$ cat config.mk
export PLATFORM = ihp-sg13g2
export DESIGN_NAME = fifo_stream_reader_flat
export DESIGN_NICKNAME = d
export VERILOG_FILES = /design/src/rtl/fifo_stream_reader_pkg.sv /design/src/rtl/fifo_stream_reader_if.sv /design/src/rtl/fifo_stream_reader_skid_buf.sv /design/src/rtl/fifo_stream_reader.sv /design/src/flat_wrapper.sv
export SDC_FILE = /design/constraint.sdc
export NUM_CORES = 1
export LEC_CHECK = 0
export ABC_AREA = 1
export BUFFER_PORTS_ARGS = -buffer_cell sg13g2_buf_2
export CORE_AREA = 24 24 200 203
export DETAILED_ROUTE_END_ITERATION = 16
export DIE_AREA = 0 0 224 227
export GPL_ROUTABILITY_DRIVEN = 0
export GPL_TIMING_DRIVEN = 0
export PLACE_DENSITY_LB_ADDON = 0.12
export REMOVE_ABC_BUFFERS = 1
export SLEW_MARGIN = 20
export SYNTH_ARGS = -nofsm -noshare
export SYNTH_HDL_FRONTEND = slang
export SYNTH_HIERARCHICAL = 1
export SYNTH_SLANG_ARGS = --single-unit
$ cat constraint.sdc
create_clock -name clk -period 1.8 [get_ports clk]
set_clock_uncertainty 0.2 [all_clocks]
set_input_delay 0 -clock clk [delete_from_list [all_inputs] [get_ports clk]]
set_output_delay 0 -clock clk [all_outputs]
set_load 0.05 [all_outputs]
$ cat src/rtl/fifo_stream_reader_pkg.sv
// Shared constants and types for the FIFO drain-side stream reader.
package fifo_stream_reader_pkg;

    localparam int BUF_DEPTH = 3;
    localparam int PTR_W     = 2;
    localparam int CNT_W     = 2;

    typedef logic [CNT_W-1:0] buf_count_t;
    typedef logic [PTR_W-1:0] buf_ptr_t;

    // Pointers wrap at BUF_DEPTH, which is not a power of two.
    function automatic buf_ptr_t ptr_next(input buf_ptr_t p);
        return (p == buf_ptr_t'(BUF_DEPTH - 1)) ? '0 : p + 1'b1;
    endfunction

endpackage

$ cat src/rtl/fifo_stream_reader_if.sv
// FIFO read port plus valid/ready output stream of the FIFO stream reader.
interface fifo_stream_reader_if #(
    parameter int DATA_WIDTH = 36
);
    logic                  fifo_empty;
    logic                  fifo_oe;
    logic [DATA_WIDTH-1:0] fifo_dout;
    logic                  m_valid;
    logic                  m_ready;
    logic [DATA_WIDTH-1:0] m_data;
    logic                  m_last;

    modport master (
        input  fifo_empty, fifo_dout, m_ready,
        output fifo_oe, m_valid, m_data, m_last
    );

    modport slave (
        output fifo_empty, fifo_dout, m_ready,
        input  fifo_oe, m_valid, m_data, m_last
    );
endinterface

$ cat src/rtl/fifo_stream_reader_skid_buf.sv
// stream_skid_buf: 3-entry register FIFO absorbing the FIFO RAM read latency.
module stream_skid_buf
    import fifo_stream_reader_pkg::*;
#(
    parameter int DATA_WIDTH = 36
) (
    input  logic                  clk,
    input  logic                  rst,
    input  logic                  push,
    input  logic [DATA_WIDTH-1:0] push_data,
    input  logic                  pop,
    output buf_count_t            count,
    output logic [DATA_WIDTH-1:0] head_data
);
    logic [DATA_WIDTH-1:0] mem [BUF_DEPTH];
    buf_ptr_t              wr_ptr;
    buf_ptr_t              rd_ptr;

    // Storage is cleared on reset so the head word reads as zero afterwards.
    always_ff @(posedge clk) begin
        if (rst) begin
            for (int i = 0; i < BUF_DEPTH; i++) begin
                mem[i] <= '0;
            end
            wr_ptr <= '0;
            rd_ptr <= '0;
            count  <= '0;
        end else begin
            if (push) begin
                mem[wr_ptr] <= push_data;
                wr_ptr      <= ptr_next(wr_ptr);
            end
            if (pop) begin
                rd_ptr <= ptr_next(rd_ptr);
            end
            case ({push, pop})
                2'b10:   count <= count + 1'b1;
                2'b01:   count <= count - 1'b1;
                default: count <= count;
            endcase
        end
    end

    assign head_data = mem[rd_ptr];

endmodule

$ cat src/rtl/fifo_stream_reader.sv
// Drains sync_fifo into a valid/ready stream; define FIFO_STREAM_READER_LAST_EN
// to frame the stream into PKT_LEN-beat packets via m_last.
module fifo_stream_reader
    import fifo_stream_reader_pkg::*;
#(
    parameter int DATA_WIDTH = 36,
    parameter int PKT_LEN    = 16
) (
    input  logic                 clk,
    input  logic                 rst,
    input  logic                 en,
    fifo_stream_reader_if.master bus,
    output logic [31:0]          xfer_count
);
    buf_count_t count;
    logic       inflight;
    logic       pop;
    logic [2:0] credit_used;

    // Words buffered plus the word still coming out of the RAM bound new reads,
    // so a returning word always finds a free slot without looking at m_ready.
    assign credit_used  = {1'b0, count} + {2'b00, inflight};
    assign bus.fifo_oe  = ~rst & en & ~bus.fifo_empty & (credit_used < 3'(BUF_DEPTH));
    assign bus.m_valid  = (count != '0);
    assign pop          = bus.m_valid & bus.m_ready;

    always_ff @(posedge clk) begin
        if (rst) begin
            inflight   <= 1'b0;
            xfer_count <= '0;
        end else begin
            inflight <= bus.fifo_oe;
            if (pop) begin
                xfer_count <= xfer_count + 1'b1;
            end
        end
    end

    stream_skid_buf #(
        .DATA_WIDTH (DATA_WIDTH)
    ) u_buf (
        .clk       (clk),
        .rst       (rst),
        .push      (inflight),
        .push_data (bus.fifo_dout),
        .pop       (pop),
        .count     (count),
        .head_data (bus.m_data)
    );

`ifdef FIFO_STREAM_READER_LAST_EN
    localparam int BEAT_W = (PKT_LEN > 1) ? $clog2(PKT_LEN) : 1;
    localparam logic [BEAT_W-1:0] LAST_BEAT = BEAT_W'(PKT_LEN - 1);

    logic [BEAT_W-1:0] beat;

    // Beat index of the current head word within its packet.
    always_ff @(posedge clk) begin
        if (rst) begin
            beat <= '0;
        end else if (pop) begin
            beat <= (beat == LAST_BEAT) ? '0 : beat + 1'b1;
        end
    end

    assign bus.m_last = bus.m_valid & (beat == LAST_BEAT);
`else
    assign bus.m_last = 1'b0;
`endif

endmodule

$ cat src/flat_wrapper.sv
// flat-port wrapper written by rule: the top's interface ports become plain ports
module fifo_stream_reader_flat import fifo_stream_reader_pkg::*;
#(
    parameter int DATA_WIDTH = 36,
    parameter int PKT_LEN    = 16
)
  (clk, rst, en, xfer_count, bus_fifo_empty, bus_fifo_dout, bus_m_ready, bus_fifo_oe, bus_m_valid, bus_m_data, bus_m_last);
  fifo_stream_reader_if #(.DATA_WIDTH(DATA_WIDTH)) bus_i ();
  input  logic clk;
  input  logic rst;
  input  logic en;
  output logic [31:0] xfer_count;
  input wire logic [$bits(bus_i.fifo_empty)-1:0] bus_fifo_empty;
  input wire logic [$bits(bus_i.fifo_dout)-1:0] bus_fifo_dout;
  input wire logic [$bits(bus_i.m_ready)-1:0] bus_m_ready;
  output wire logic [$bits(bus_i.fifo_oe)-1:0] bus_fifo_oe;
  output wire logic [$bits(bus_i.m_valid)-1:0] bus_m_valid;
  output wire logic [$bits(bus_i.m_data)-1:0] bus_m_data;
  output wire logic [$bits(bus_i.m_last)-1:0] bus_m_last;
  assign bus_i.fifo_empty = bus_fifo_empty;
  assign bus_i.fifo_dout = bus_fifo_dout;
  assign bus_i.m_ready = bus_m_ready;
  assign bus_fifo_oe = bus_i.fifo_oe;
  assign bus_m_valid = bus_i.m_valid;
  assign bus_m_data = bus_i.m_data;
  assign bus_m_last = bus_i.m_last;
  fifo_stream_reader #(.DATA_WIDTH(DATA_WIDTH), .PKT_LEN(PKT_LEN)) u_core (.clk(clk), .rst(rst), .en(en), .bus(bus_i), .xfer_count(xfer_count));
endmodule
==> run_summary.xml, run 1 <==
<?xml version="1.0" encoding="UTF-8"?>
<metrics>
  <group name="critical_path">
    <metric name="cp_common_cell" unit="">sg13g2_nor3_2</metric>
    <metric name="critical_path_depth" unit="">13</metric>
    <metric name="slowest_delay" unit="ns">0.21</metric>
    <metric name="cp_top_family" unit="">simple AND/OR/NAND/NOR gates</metric>
    <metric name="setup.worst_path.class" unit="">register to register</metric>
    <metric name="worst_r2r_path_depth" unit="">13</metric>
    <metric name="timing.critical_path.from_type" unit="">register</metric>
    <metric name="cp_bufs_invs" unit="">3</metric>
    <metric name="cp-end-kind" unit="">register</metric>
    <metric name="worstPathMaxFanout" unit="">4</metric>
    <metric name="crit_chain" unit="">inv_4, nor3_2, nand4_1, buf_1, nor3_2, nand4_1, nor3_2, nand4_1, buf_4, nor3_2, nand2_2, nand2_2, nor2b_2</metric>
    <metric name="worst_path_arrival_time" unit="ns">1.92</metric>
    <metric name="critPathRequiredTime" unit="ns">1.85</metric>
    <metric name="critical_path.slowest_cell" unit="">sg13g2_dfrbpq_2</metric>
  </group>
  <group name="synth">
    <metric name="top_cell_types_by_occurrence_after_synthesis" unit="">sg13g2_dfrbpq_1, sg13g2_o21ai_1, sg13g2_nand2_1</metric>
    <metric name="synth_top_area_cell" unit="">sg13g2_dfrbpq_1</metric>
    <metric name="synthesis.yosys.warnings" unit="">5</metric>
    <metric name="postSynth.topFlopCell" unit="">sg13g2_dfrbpq_1</metric>
    <metric name="synth-compound-area-share" unit="%">15.2</metric>
    <metric name="syn-mean-instance-area" unit="um^2">16.7</metric>
    <metric name="share_of_synthesized_area_spent_on_multiplexers" unit="%">0</metric>
    <metric name="ys_types" unit="">28</metric>
    <metric name="most_repeated_cell_in_the_gate_level_netlist_after_synthesis" unit="">sg13g2_dfrbpq_1</metric>
    <metric name="synth.area.top_cells" unit="">sg13g2_dfrbpq_1, sg13g2_o21ai_1, sg13g2_nand3_1, sg13g2_nand2_1, sg13g2_a21oi_1</metric>
    <metric name="synthXorXnorAreaFrac" unit="%">0.183</metric>
    <metric name="postSynthRegisterBits" unit="">185</metric>
    <metric name="synth_top_area_share" unit="%">57.1</metric>
    <metric name="synth_simple_gate_area_share" unit="%">18.8</metric>
    <metric name="synthesis.instances" unit="">951</metric>
    <metric name="yosysSeqAreaShare" unit="%">57.1</metric>
    <metric name="synth_area" unit="um^2">15900</metric>
    <metric name="synth_comb_area_leader" unit="">simple AND/OR/NAND/NOR gates</metric>
  </group>
  <group name="finish">
    <metric name="antenna_cells" unit="">0</metric>
    <metric name="drive_gt1_share" unit="%">16.2</metric>
    <metric name="count_of_nets_after_finishing" unit="">1490</metric>
    <metric name="area_growth_syn_to_layout" unit="%">33.5</metric>
  </group>
  <group name="floorplan">
    <metric name="dieHeight" unit="um">227</metric>
    <metric name="total_number_of_tap_cells" unit="">0</metric>
    <metric name="floorplan.die.width" unit="um">224</metric>
    <metric name="io-pin-count" unit="">112</metric>
    <metric name="std_cell_rows" unit="">46</metric>
    <metric name="core-area" unit="um^2">30500</metric>
    <metric name="initial_core_util" unit="%">51.9</metric>
    <metric name="floorplan.die_area" unit="um^2">50800</metric>
  </group>
  <group name="detailed_routing">
    <metric name="totalWireLength" unit="mm">35.5</metric>
    <metric name="vias" unit="">8052</metric>
    <metric name="remaining_routing_drc_violations" unit="">0</metric>
    <metric name="final_antenna_net_count" unit="">0</metric>
    <metric name="route.detailed.vias_per_inst" unit="">5.54</metric>
    <metric name="firstDrtPassIters" unit="">5</metric>
    <metric name="metal3WireLength" unit="mm">15.5</metric>
    <metric name="routed-wl-metal4" unit="mm">1.24</metric>
    <metric name="wl_per_cell" unit="um">24.4</metric>
    <metric name="drt-initial-drc-count" unit="">396</metric>
    <metric name="metal2_length" unit="mm">18.7</metric>
  </group>
  <group name="placed_design">
    <metric name="detailed_place_hpwl" unit="mm">25.1</metric>
    <metric name="dp_slack" unit="ns">-0.405</metric>
    <metric name="port_buffers" unit="">110</metric>
  </group>
  <group name="pwr">
    <metric name="internal_power" unit="uW">8650</metric>
    <metric name="share_seq_of_total_power" unit="%">53.7</metric>
    <metric name="power-per-cell-area" unit="nW/um^2">501</metric>
    <metric name="pwr-share-clk" unit="%">37.1</metric>
    <metric name="net-switching-power" unit="uW">1970</metric>
    <metric name="netSwitchingFraction" unit="%">18.5</metric>
    <metric name="power_frac_comb" unit="%">9.2</metric>
    <metric name="static-leakage-power" unit="uW">0.717</metric>
    <metric name="vdd_drop_max" unit="V">0.0895</metric>
  </group>
  <group name="min_path">
    <metric name="worstHoldPathType" unit="">input pin to register</metric>
    <metric name="holdPathStages" unit="">4</metric>
  </group>
  <group name="sta">
    <metric name="drv_slew" unit="">0</metric>
    <metric name="post_route_fraction_of_the_period_consumed_by_the_critical_path" unit="%">104</metric>
    <metric name="maxClockFrequency" unit="GHz">0.536</metric>
    <metric name="final.hold.worst_slack" unit="ns">0.0306</metric>
    <metric name="max_slew_margin" unit="%">91.0</metric>
    <metric name="timing.final.crit_period" unit="ns">1.86</metric>
    <metric name="fanout_violations" unit="">1</metric>
    <metric name="worst_slew_pin_slew" unit="ns">0.224</metric>
    <metric name="setup_violations" unit="">7</metric>
    <metric name="rsz0062_at_grt" unit="">yes</metric>
    <metric name="postLayoutSetupSlackWorst" unit="ns">-0.0645</metric>
    <metric name="final_hold_vio_count" unit="">0</metric>
  </group>
  <group name="grt">
    <metric name="grt_first_pass_wirelength" unit="mm">54.4</metric>
    <metric name="groute.usage.overall" unit="%">9.11</metric>
    <metric name="first_global_vias" unit="">8232</metric>
    <metric name="grt_max_degree" unit="">17</metric>
    <metric name="antenna_found_initial" unit="">0</metric>
    <metric name="grt_overflow_total" unit="">0</metric>
  </group>
  <group name="run_status">
    <metric name="failed_checks" unit="">fanout limit, setup timing</metric>
    <metric name="run_status" unit="">finished, violations left</metric>
  </group>
  <group name="clock_network">
    <metric name="tritoncts" unit="">done</metric>
    <metric name="cts_buffers" unit="">49</metric>
    <metric name="cts_htree_levels" unit="">5</metric>
    <metric name="cts.clk_slew.worst_paths" unit="ns">0.03</metric>
    <metric name="clock_path_buffers" unit="">3</metric>
    <metric name="clk_latency" unit="ns">0.37</metric>
    <metric name="cts.root.buffer_cell" unit="">sg13g2_buf_8</metric>
    <metric name="tritoncts_num_sinks" unit="">185</metric>
  </group>
  <group name="run">
    <metric name="max_cap_violations" unit="">0</metric>
  </group>
</metrics>
==> power by group through the flow <==
stage	sequential [uW]	clock (uW)	combinational, uW
after global placement	5830	0	629
after detailed placement	5750	0	806
after floorplan	5800	0	411
after CTS	5710	3970	944
final	5700	3930	977
after global routing	5710	4150	1060
==> placed cells by master (no fill, tap or decap), types with 3 or more instances in the layout <==
| master | count |
|---|---|
| sg13g2_tiehi | 185 |
| sg13g2_dfrbpq_1 | 170 |
| sg13g2_buf_1 | 162 |
| sg13g2_o21ai_1 | 146 |
| sg13g2_nand2_1 | 128 |
| sg13g2_nand3_1 | 117 |
| sg13g2_buf_2 | 112 |
| sg13g2_a21oi_1 | 77 |
| sg13g2_inv_1 | 73 |
| sg13g2_buf_8 | 42 |
| sg13g2_dlygate4sd3_1 | 42 |
| sg13g2_a22oi_1 | 36 |
| sg13g2_nor2_1 | 31 |
| sg13g2_nor3_1 | 29 |
| sg13g2_buf_16 | 16 |
| sg13g2_dfrbpq_2 | 15 |
| sg13g2_nand2_2 | 11 |
| sg13g2_buf_4 | 9 |
| sg13g2_inv_2 | 7 |
| sg13g2_nor2_2 | 7 |
| sg13g2_nand4_1 | 7 |
| sg13g2_nor2b_2 | 6 |
| sg13g2_nor2b_1 | 6 |
| sg13g2_nor3_2 | 5 |
| sg13g2_inv_4 | 3 |
| sg13g2_nor4_2 | 3 |
==> path summary, 6_finish.rpt <==
check / slack, ns / end / from
hold reg to reg: 0.09 / u_core/u_buf/mem[3][2] / u_core/u_buf/mem[3][2]
setup reg to reg: -0.06 / u_core/xfer_count[23] / u_core/xfer_count[0]
hold / removal: 0.03 / u_core/u_buf/mem[1][31] / bus_fifo_dout[31]
setup / recovery: -0.06 / u_core/xfer_count[23] / u_core/xfer_count[0]
==> per-stage QoR <==
| step | util (%) | TNS (ns) | power, uW | area [um^2] | std cells |
|---|---|---|---|---|---|
| floorplan | - | -37.80 | 6210 | 16300 | 1064 |
| global placement | 56.5 | -210.20 | 6460 | 17300 | 1174 |
| detailed placement | 59.2 | -5.30 | 6550 | 18100 | 1284 |
| CTS | 68.3 | -0.495 | 10600 | 20900 | 1427 |
| global route | 69.3 | -1.83 | 10900 | 21200 | 1454 |
| finish | 69.3 | -0.204 | 10600 | 21200 | 1454 |
==> cell families (layout without fill, tap and decap cells) <==
kind of cell,after synthesis,in the layout
xor+xnor,2,2
compound gates,259,259
buf+inv,146,466
other cells,3,186
simple gates,356,356
flops,185,185
==> metal layers <==
metal | vias up | part of all wire, % | global-route usage, %
Metal1 | 4205 | - | -
Metal2 | 3663 | 53 | 23.1
Metal3 | 184 | 44 | 14.2
Metal4 | 0 | 3.5 | 0.216
Metal5 | - | 0 | 0
==> tightest hold or removal path, cell delays in order <==
cell and delay [ns]:
sg13g2_dlygate4sd3_1 0.36, sg13g2_buf_2 0.07, sg13g2_inv_1 0.07, sg13g2_o21ai_1 0.07
==> layout make-up <==
type / instances / area (um^2)
clock buffer: 49 / 1500
tie: 186 / 1350
fill: 1452 / 9370
timing repair buffer: 334 / 3220
sequential: 185 / 9090
clock inverter: 7 / 38.1
multi-input combinational: 617 / 5530
inverter: 76 / 443
==> repair_timing <==
action                                  in CTS  in global routing
pin swaps                                   18                 26
hold endpoints to repair                   181                  0
gates resized for setup                     59                 30
hold buffers                                42                  0
gates cloned                                 0                  0
endpoints found under the setup margin      50                 51
setup buffers                               47                 38
==> sequential cells by signal, indices dropped and copies added (netlist names), named ones only <==
name                 count
u_core/u_buf/wr_ptr      2
u_core/xfer_count       32
u_core/u_buf/count       2
u_core/u_buf/rd_ptr      2
u_core/inflight          1
u_core/u_buf/mem       144
Power figures use the tool's default switching activity.
==> run 2: changes to the inputs <==
--- a/config.mk
+++ b/config.mk
@@ -7,14 +7,12 @@
 export LEC_CHECK = 0
 export ABC_AREA = 1
 export BUFFER_PORTS_ARGS = -buffer_cell sg13g2_buf_2
-export CORE_AREA = 24 24 200 203
+export CORE_AREA = 24 24 194 197
 export DETAILED_ROUTE_END_ITERATION = 16
-export DIE_AREA = 0 0 224 227
+export DIE_AREA = 0 0 218 221
 export GPL_ROUTABILITY_DRIVEN = 0
 export GPL_TIMING_DRIVEN = 0
 export PLACE_DENSITY_LB_ADDON = 0.12
-export REMOVE_ABC_BUFFERS = 1
-export SLEW_MARGIN = 20
 export SYNTH_ARGS = -nofsm -noshare
 export SYNTH_HDL_FRONTEND = slang
 export SYNTH_HIERARCHICAL = 1
==> constraint.sdc (replaced) <==
create_clock -name clk -period 1.75 [get_ports clk]
set_clock_uncertainty 0.2 [all_clocks]
set_input_delay 0 -clock clk [delete_from_list [all_inputs] [get_ports clk]]
set_output_delay 0 -clock clk [all_outputs]
set_load 0.05 [all_outputs]
==> run 2 against run 1 <==
Against the previous run: the run still ends with fanout limit, setup timing unresolved; final cell count up 1.9%; critical path depth rose by 1; global-route usage up 2.3 points; combinational power grew 29%.
==> run_summary.xml, run 2 (synthesis gave the netlist of run 1 again) <==
<?xml version="1.0" encoding="UTF-8"?>
<metrics>
  <group name="sta">
    <metric name="timing.final.crit_period" unit="ns">1.86</metric>
    <metric name="maxClockFrequency" unit="GHz">0.537</metric>
    <metric name="rsz0062_at_grt" unit="">yes</metric>
    <metric name="worst_slew_pin_slew" unit="ns">0.258</metric>
    <metric name="fanout_violations" unit="">1</metric>
    <metric name="max_slew_margin" unit="%">89.7</metric>
    <metric name="drv_slew" unit="">0</metric>
    <metric name="final.hold.worst_slack" unit="ns">0.0310</metric>
    <metric name="post_route_fraction_of_the_period_consumed_by_the_critical_path" unit="%">106</metric>
    <metric name="tns" unit="ns">-0.718</metric>
    <metric name="postLayoutSetupSlackWorst" unit="ns">-0.112</metric>
    <metric name="setup_violations" unit="">12</metric>
    <metric name="final_hold_vio_count" unit="">0</metric>
  </group>
  <group name="critical_path">
    <metric name="worstPathMaxFanout" unit="">6</metric>
    <metric name="r2r_setup_slack" unit="ns">-0.11</metric>
    <metric name="critical_path.startpoint" unit="">u_core/xfer_count[14]</metric>
    <metric name="timing.critical_path.from_type" unit="">register</metric>
    <metric name="reg2reg_to" unit="">u_core/xfer_count[31]</metric>
    <metric name="cp-end-kind" unit="">register</metric>
    <metric name="setup.worst_path.class" unit="">register to register</metric>
    <metric name="worst_r2r_path_depth" unit="">14</metric>
    <metric name="rr_startpoint" unit="">u_core/xfer_count[14]</metric>
    <metric name="setup.worst_path.end" unit="">u_core/xfer_count[31]</metric>
    <metric name="critPathRequiredTime" unit="ns">1.80</metric>
    <metric name="worst_path_arrival_time" unit="ns">1.91</metric>
  </group>
  <group name="finish">
    <metric name="max_ffs_per_register" unit="">144</metric>
    <metric name="layout.core_utilization" unit="%">77.3</metric>
    <metric name="area_growth_syn_to_layout" unit="%">40.9</metric>
    <metric name="multi_input_comb_area" unit="um^2">5610</metric>
    <metric name="layout_commonest_cell" unit="">sg13g2_tiehi</metric>
    <metric name="top_register" unit="">u_core/u_buf/mem</metric>
    <metric name="antenna_cells" unit="">0</metric>
    <metric name="final_cell_mix" unit="">sg13g2_tiehi, sg13g2_dfrbpq_1, sg13g2_o21ai_1</metric>
    <metric name="drive_gt1_share" unit="%">22.4</metric>
    <metric name="final-seq-area" unit="um^2">9100</metric>
    <metric name="final_cells" unit="">1482</metric>
    <metric name="count_of_nets_after_finishing" unit="">1516</metric>
    <metric name="top_regs" unit="">u_core/u_buf/mem x144, u_core/xfer_count x32</metric>
    <metric name="nFillCells" unit="">1165</metric>
  </group>
  <group name="pwr">
    <metric name="net-switching-power" unit="uW">2180</metric>
    <metric name="share_seq_of_total_power" unit="%">52.2</metric>
    <metric name="internal_power" unit="uW">9060</metric>
    <metric name="power-per-cell-area" unit="nW/um^2">503</metric>
    <metric name="static-leakage-power" unit="uW">0.595</metric>
    <metric name="power_frac_comb" unit="%">11.2</metric>
    <metric name="vdd_drop_max" unit="V">0.0201</metric>
    <metric name="netSwitchingFraction" unit="%">19.4</metric>
    <metric name="pwr-share-clk" unit="%">36.6</metric>
  </group>
  <group name="clock_network">
    <metric name="clock_path_buffers" unit="">3</metric>
    <metric name="tritoncts" unit="">done</metric>
    <metric name="cts_htree_levels" unit="">5</metric>
    <metric name="cts.clk_slew.worst_paths" unit="ns">0.03</metric>
    <metric name="tritoncts_num_sinks" unit="">185</metric>
    <metric name="clk_latency" unit="ns">0.37</metric>
    <metric name="cts_buffers" unit="">49</metric>
    <metric name="cts.root.buffer_cell" unit="">sg13g2_buf_8</metric>
  </group>
  <group name="run">
    <metric name="max_cap_violations" unit="">0</metric>
  </group>
  <group name="min_path">
    <metric name="worstHoldPathType" unit="">input pin to register</metric>
  </group>
  <group name="grt">
    <metric name="grt_max_degree" unit="">17</metric>
    <metric name="groute.usage.overall" unit="%">11.4</metric>
    <metric name="gr-usage-metal2" unit="%">29.4</metric>
    <metric name="grt_overflow_total" unit="">0</metric>
    <metric name="use_metal3" unit="%">17.4</metric>
    <metric name="grt_util_metal4" unit="%">0.444</metric>
    <metric name="antenna_found_initial" unit="">0</metric>
    <metric name="grt_first_pass_wirelength" unit="mm">62.4</metric>
    <metric name="first_global_vias" unit="">8642</metric>
    <metric name="grt_most_used_layer" unit="">Metal2</metric>
  </group>
  <group name="placed_design">
    <metric name="port_buffers" unit="">110</metric>
    <metric name="detailed_place_hpwl" unit="mm">29.1</metric>
    <metric name="placed_cell_count" unit="">1315</metric>
  </group>
  <group name="floorplan">
    <metric name="core-area" unit="um^2">28900</metric>
    <metric name="floorplan.die_area" unit="um^2">48200</metric>
    <metric name="io-pin-count" unit="">112</metric>
    <metric name="std_cell_rows" unit="">45</metric>
    <metric name="floorplan.die.width" unit="um">218</metric>
    <metric name="total_number_of_tap_cells" unit="">0</metric>
    <metric name="initial_core_util" unit="%">54.9</metric>
    <metric name="dieHeight" unit="um">221</metric>
  </group>
  <group name="detailed_routing">
    <metric name="totalWireLength" unit="mm">42.0</metric>
    <metric name="drt-initial-drc-count" unit="">578</metric>
    <metric name="wl_per_cell" unit="um">28.3</metric>
    <metric name="vias" unit="">8721</metric>
    <metric name="firstDrtPassIters" unit="">5</metric>
    <metric name="final_antenna_net_count" unit="">0</metric>
    <metric name="route.detailed.vias_per_inst" unit="">5.88</metric>
    <metric name="remaining_routing_drc_violations" unit="">0</metric>
  </group>
  <group name="run_status">
    <metric name="run_status" unit="">finished, violations left</metric>
    <metric name="failed_checks" unit="">fanout limit, setup timing</metric>
  </group>
</metrics>
==> run 2: cell types whose count changed in the layout (fill, tap and decap cells not counted), sizes merged <==
cell,change
buf,+21
dlygate4sd3,+7
==> run 2: metal layers <==
layer / vias up / wire (um)
Metal5: - / 52
Metal1: 4259 / -
Metal3: 427 / 17900
Metal4: 10 / 2920
Metal2: 4025 / 21100
==> run 2: worst min path at each step <==
stage / from / to / slack (ns) / depth (start not counted)
floorplan: rst / u_core/u_buf/count[0] / -0.14 / 1
global placement: en / u_core/inflight / -0.03 / 2
detailed placement: en / u_core/inflight / -0.03 / 2
CTS: bus_fifo_dout[24] / u_core/u_buf/mem[3][24] / 0.009 / 4
global route: bus_fifo_dout[24] / u_core/u_buf/mem[3][24] / 0.02 / 4
finish: bus_fifo_dout[24] / u_core/u_buf/mem[3][24] / 0.03 / 4
==> run 2: cell type report <==
type,instances,share of cell area [%]
inverter,76,2.01
clock inverter,7,0.170
timing repair buffer,290,14.7
sequential,185,40.7
multi-input combinational,617,25.1
buffer,70,4.39
tie,186,6.04
clock buffer,51,6.79
==> run 2: worst max-delay path, stage by stage (launching register included) <==
cell             delay (ns)
sg13g2_dfrbpq_2        0.21
sg13g2_nand4_1         0.16
sg13g2_nor4_2          0.20
sg13g2_nand2b_1        0.12
sg13g2_buf_1           0.09
sg13g2_nand2b_2        0.12
sg13g2_nor2_2          0.07
sg13g2_nand2_2         0.07
sg13g2_nor2b_2         0.09
sg13g2_nand2_2         0.08
sg13g2_nor2b_2         0.08
sg13g2_nand2_2         0.10
sg13g2_inv_4           0.05
sg13g2_nor2_2          0.04
sg13g2_nor3_2          0.06
==> run 2: what timing repair did <==
item | in CTS | in global routing
pin swaps | 18 | 23
resized for setup | 89 | 68
endpoints found under the setup margin | 50 | 121
hold buffers | 50 | 0
setup buffers | 71 | 19
hold endpoints to repair | 167 | 0
==> run 2: power by group through the flow <==
stage | clock (uW) | sequential, uW | combinational (uW)
2_1_floorplan | 0 | 5920 | 536
6_report | 4110 | 5860 | 1260
5_1_grt | 4310 | 5860 | 1350
4_1_cts | 4110 | 5860 | 1120
3_5_place_dp | 0 | 5920 | 925
3_3_place_gp | 0 | 5910 | 844
==> run 2: through the flow <==
step                      setup WS, ns  cell area [um^2]  total power, uW
after floorplan                 -0.180             17200             6450
after detailed placement        -0.468             18700             6840
after global routing            -0.244             22400            11500
after global placement          -0.420             18200             6760
after CTS                       -0.106             22100            11100
final                           -0.112             22400            11200
==> run 3: changes to the inputs <==
--- a/config.mk
+++ b/config.mk
@@ -7,13 +7,14 @@
 export LEC_CHECK = 0
 export ABC_AREA = 1
 export BUFFER_PORTS_ARGS = -buffer_cell sg13g2_buf_2
-export CORE_AREA = 24 24 194 197
+export CELL_PAD_IN_SITES_DETAIL_PLACEMENT = 1
+export CELL_PAD_IN_SITES_GLOBAL_PLACEMENT = 1
+export CORE_AREA = 24 24 207 210
 export DETAILED_ROUTE_END_ITERATION = 16
-export DIE_AREA = 0 0 218 221
+export DIE_AREA = 0 0 231 234
 export GPL_ROUTABILITY_DRIVEN = 0
 export GPL_TIMING_DRIVEN = 0
 export PLACE_DENSITY_LB_ADDON = 0.12
 export SYNTH_ARGS = -nofsm -noshare
 export SYNTH_HDL_FRONTEND = slang
-export SYNTH_HIERARCHICAL = 1
 export SYNTH_SLANG_ARGS = --single-unit
==> run 3 against run 2 <==
Against the previous run: the flow finishes with violations (fanout limit); synthesized cell count is 1.2% lower; final cell count is 4.8% lower; maximum frequency is 9.4% higher; die area is 12% higher; critical path depth is 3 lower; register-to-register slack better by 0.16 ns; sequential power is 0.9% lower; largest cell class unchanged; highest routed layer unchanged.
==> run_summary.xml, run 3 <==
<?xml version="1.0" encoding="UTF-8"?>
<metrics>
  <group name="critical_path">
    <metric name="critical_path.slowest_cell" unit="">sg13g2_dfrbpq_2</metric>
    <metric name="slowest_delay" unit="ns">0.20</metric>
    <metric name="worstPathMaxFanout" unit="">4</metric>
    <metric name="setup.worst_path.end" unit="">u_core.xfer_count[30]</metric>
    <metric name="cp-end-kind" unit="">register</metric>
    <metric name="crit_chain" unit="">nand2_1, nor2b_1, nand2_1, nor2_2, nand3_1, nor3_2, nand3_1, nor3_2, nand2_2, nand2b_2, nor2b_2</metric>
    <metric name="worst_path_arrival_time" unit="ns">1.75</metric>
    <metric name="critPathRequiredTime" unit="ns">1.80</metric>
    <metric name="reg2reg_to" unit="">u_core.xfer_count[30]</metric>
    <metric name="cp_bufs_invs" unit="">0</metric>
    <metric name="setup.worst_path.class" unit="">register to register</metric>
    <metric name="r2r_setup_slack" unit="ns">0.05</metric>
    <metric name="rr_startpoint" unit="">u_core.xfer_count[4]</metric>
    <metric name="worst_r2r_path_depth" unit="">11</metric>
    <metric name="critical_path_depth" unit="">11</metric>
    <metric name="timing.critical_path.from_type" unit="">register</metric>
    <metric name="cp_top_family" unit="">simple AND/OR/NAND/NOR gates</metric>
    <metric name="critical_path.startpoint" unit="">u_core.xfer_count[4]</metric>
  </group>
  <group name="finish">
    <metric name="layout.core_utilization" unit="%">62.5</metric>
    <metric name="final_cell_mix" unit="">sg13g2_nand2_1, sg13g2_tiehi, sg13g2_dfrbpq_1</metric>
    <metric name="top_register" unit="">u_core.u_buf.mem</metric>
    <metric name="nFillCells" unit="">2214</metric>
    <metric name="max_ffs_per_register" unit="">144</metric>
    <metric name="drive_gt1_share" unit="%">16.2</metric>
    <metric name="layout_commonest_cell" unit="">sg13g2_nand2_1</metric>
    <metric name="final_cells" unit="">1411</metric>
    <metric name="antenna_cells" unit="">0</metric>
    <metric name="top_regs" unit="">u_core.u_buf.mem x144, u_core.xfer_count x32</metric>
    <metric name="area_growth_syn_to_layout" unit="%">36.8</metric>
    <metric name="count_of_nets_after_finishing" unit="">1447</metric>
  </group>
  <group name="synth">
    <metric name="synthesis.instances" unit="">940</metric>
    <metric name="synth.area.top_cells" unit="">sg13g2_dfrbpq_1, sg13g2_nand2_1, sg13g2_o21ai_1, sg13g2_a21oi_1, sg13g2_buf_1</metric>
    <metric name="postSynth.topFlopCell" unit="">sg13g2_dfrbpq_1</metric>
    <metric name="yosysSeqAreaShare" unit="%">59.8</metric>
    <metric name="synthesis.yosys.warnings" unit="">1</metric>
    <metric name="postSynthRegisterBits" unit="">185</metric>
    <metric name="synth_top_area_cell" unit="">sg13g2_dfrbpq_1</metric>
    <metric name="most_repeated_cell_in_the_gate_level_netlist_after_synthesis" unit="">sg13g2_nand2_1</metric>
    <metric name="synth_top_area_share" unit="%">59.8</metric>
    <metric name="top_cell_types_by_occurrence_after_synthesis" unit="">sg13g2_nand2_1, sg13g2_dfrbpq_1, sg13g2_o21ai_1</metric>
    <metric name="ys_types" unit="">24</metric>
    <metric name="synth_area" unit="um^2">15200</metric>
    <metric name="syn-mean-instance-area" unit="um^2">16.1</metric>
  </group>
  <group name="clock_network">
    <metric name="cts.clk_slew.worst_paths" unit="ns">0.03</metric>
    <metric name="cts.root.buffer_cell" unit="">sg13g2_buf_8</metric>
    <metric name="tritoncts" unit="">done</metric>
    <metric name="tritoncts_num_sinks" unit="">185</metric>
    <metric name="cts_buffers" unit="">49</metric>
    <metric name="clk_latency" unit="ns">0.37</metric>
    <metric name="cts_htree_levels" unit="">5</metric>
    <metric name="clock_path_buffers" unit="">3</metric>
  </group>
  <group name="grt">
    <metric name="grt_first_pass_wirelength" unit="mm">59.5</metric>
    <metric name="antenna_found_initial" unit="">0</metric>
    <metric name="grt_max_degree" unit="">17</metric>
    <metric name="first_global_vias" unit="">8492</metric>
    <metric name="groute.usage.overall" unit="%">9.52</metric>
    <metric name="grt_overflow_total" unit="">0</metric>
  </group>
  <group name="floorplan">
    <metric name="core-area" unit="um^2">33200</metric>
    <metric name="initial_core_util" unit="%">45.7</metric>
    <metric name="floorplan.die_area" unit="um^2">54100</metric>
    <metric name="floorplan.die.width" unit="um">231</metric>
    <metric name="io-pin-count" unit="">112</metric>
    <metric name="total_number_of_tap_cells" unit="">0</metric>
    <metric name="dieHeight" unit="um">234</metric>
    <metric name="std_cell_rows" unit="">48</metric>
  </group>
  <group name="sta">
    <metric name="postLayoutSetupSlackWorst" unit="ns">0.0484</metric>
    <metric name="rsz0062_at_grt" unit="">yes</metric>
    <metric name="fanout_violations" unit="">1</metric>
    <metric name="drv_slew" unit="">0</metric>
    <metric name="timing.final.crit_period" unit="ns">1.70</metric>
    <metric name="max_slew_margin" unit="%">88.7</metric>
    <metric name="final_hold_vio_count" unit="">0</metric>
    <metric name="setup_violations" unit="">0</metric>
    <metric name="worst_slew_pin_slew" unit="ns">0.284</metric>
    <metric name="maxClockFrequency" unit="GHz">0.588</metric>
    <metric name="post_route_fraction_of_the_period_consumed_by_the_critical_path" unit="%">97.2</metric>
  </group>
  <group name="pwr">
    <metric name="static-leakage-power" unit="uW">0.762</metric>
    <metric name="vdd_drop_max" unit="V">0.0342</metric>
    <metric name="power-per-cell-area" unit="nW/um^2">513</metric>
    <metric name="post-layout-total-power" unit="uW">10600</metric>
  </group>
  <group name="placed_design">
    <metric name="detailed_place_hpwl" unit="mm">28.3</metric>
    <metric name="placed_cell_count" unit="">1294</metric>
    <metric name="dp_slack" unit="ns">-0.161</metric>
    <metric name="port_buffers" unit="">110</metric>
  </group>
  <group name="detailed_routing">
    <metric name="final_antenna_net_count" unit="">0</metric>
    <metric name="totalWireLength" unit="mm">38.9</metric>
    <metric name="firstDrtPassIters" unit="">5</metric>
    <metric name="wl_per_cell" unit="um">27.5</metric>
    <metric name="drt-initial-drc-count" unit="">346</metric>
    <metric name="remaining_routing_drc_violations" unit="">0</metric>
    <metric name="route.detailed.vias_per_inst" unit="">5.53</metric>
    <metric name="vias" unit="">7805</metric>
  </group>
  <group name="run">
    <metric name="max_cap_violations" unit="">0</metric>
  </group>
  <group name="run_status">
    <metric name="run_status" unit="">finished, violations left</metric>
    <metric name="failed_checks" unit="">fanout limit</metric>
  </group>
  <group name="min_path">
    <metric name="worstHoldPathType" unit="">input pin to register</metric>
  </group>
</metrics>
run 3: changes by cell type after synthesis, moves of 3 or more:
| cell | before | now |
|---|---|---|
| sg13g2_buf_2 | 19 | 0 |
| sg13g2_nand4_1 | 7 | 2 |
| sg13g2_buf_8 | 14 | 0 |
| sg13g2_buf_1 | 17 | 59 |
| sg13g2_nand2_1 | 137 | 243 |
| sg13g2_inv_2 | 4 | 1 |
| sg13g2_a21oi_1 | 77 | 86 |
| sg13g2_nand3_1 | 117 | 10 |
| sg13g2_inv_1 | 70 | 73 |
| sg13g2_buf_4 | 20 | 0 |
run 3: worst min path at each step:
| stage | to | depth (start not counted) | from |
|---|---|---|---|
| floorplan | u_core.inflight | 1 | bus_fifo_empty |
| global placement | u_core.inflight | 2 | bus_fifo_empty |
| detailed placement | u_core.inflight | 2 | bus_fifo_empty |
| global route | u_core.u_buf.mem[2][21] | 4 | bus_fifo_dout[21] |
| CTS | u_core.u_buf.mem[2][21] | 4 | bus_fifo_dout[21] |
| finish | u_core.u_buf.mem[3][21] | 4 | bus_fifo_dout[21] |
run 3: worst reg2reg max path, stage delays in order, from the launching register on:
cell and delay [ns]:
sg13g2_dfrbpq_2 0.20, sg13g2_nand2_1 0.06, sg13g2_nor2b_1 0.10, sg13g2_nand2_1 0.09, sg13g2_nor2_2 0.11, sg13g2_nand3_1 0.15, sg13g2_nor3_2 0.16, sg13g2_nand3_1 0.14
sg13g2_nor3_2 0.17, sg13g2_nand2_2 0.08, sg13g2_nand2b_2 0.04, sg13g2_nor2b_2 0.09
run 3: repair_timing:
| item | 4_1_cts | 5_1_grt |
|---|---|---|
| hold buffers | 43 | 0 |
| setup buffers | 4 | 15 |
| hold endpoints to repair | 165 | 0 |
| gates resized for setup | 66 | 36 |
| endpoints found under the setup margin | 62 | 139 |
| pin swaps | 7 | 16 |
run 3: area by class of cell:
class / instances / area (um^2) / share of cell area [%]
clock buffer: 49 / 1500 / 7.25
timing repair buffer: 232 / 2650 / 12.8
inverter: 74 / 408 / 1.97
tie: 186 / 1350 / 6.51
multi-input combinational: 620 / 5270 / 25.4
buffer: 58 / 437 / 2.11
sequential: 185 / 9070 / 43.8
clock inverter: 7 / 38.1 / 0.184
run 3: metrics by stage:
| stage | hold WS (ns) | TNS [ns] | instance area (um^2) |
|---|---|---|---|
| after floorplan | -0.141 | 0 | 16500 |
| after detailed placement | -0.0683 | -1.06 | 17900 |
| after CTS | 0.0115 | 0 | 20500 |
| final | 0.0370 | 0 | 20700 |
| after global routing | 0.0242 | -0.502 | 20700 |
| after global placement | -0.0701 | -0.370 | 17500 |
run 3: cell families after synthesis:
| kind of cell | count (synthesis) | synth area share, % |
|---|---|---|
| buffers and inverters | 133 | 5.49 |
| AOI/OAI and AO/OA | 272 | 16.8 |
| DFF | 185 | 59.8 |
| other | 2 | 0.0958 |
| and+or+nand+nor | 348 | 17.8 |
run 3: routing by layer:
metal   vias up  track usage, %  routed length [um]
Metal3      168            14.8               16500
Metal4        2           0.145                1230
Metal2     3614            24.2               21100
Metal1     4021               -                   -
Metal5        -               0                  25
run 3: where the power goes:
part	switching (uW)	internal, uW
clock	1340	2730
combinational	492	263
sequential	20.1	5790
total	1860	8780
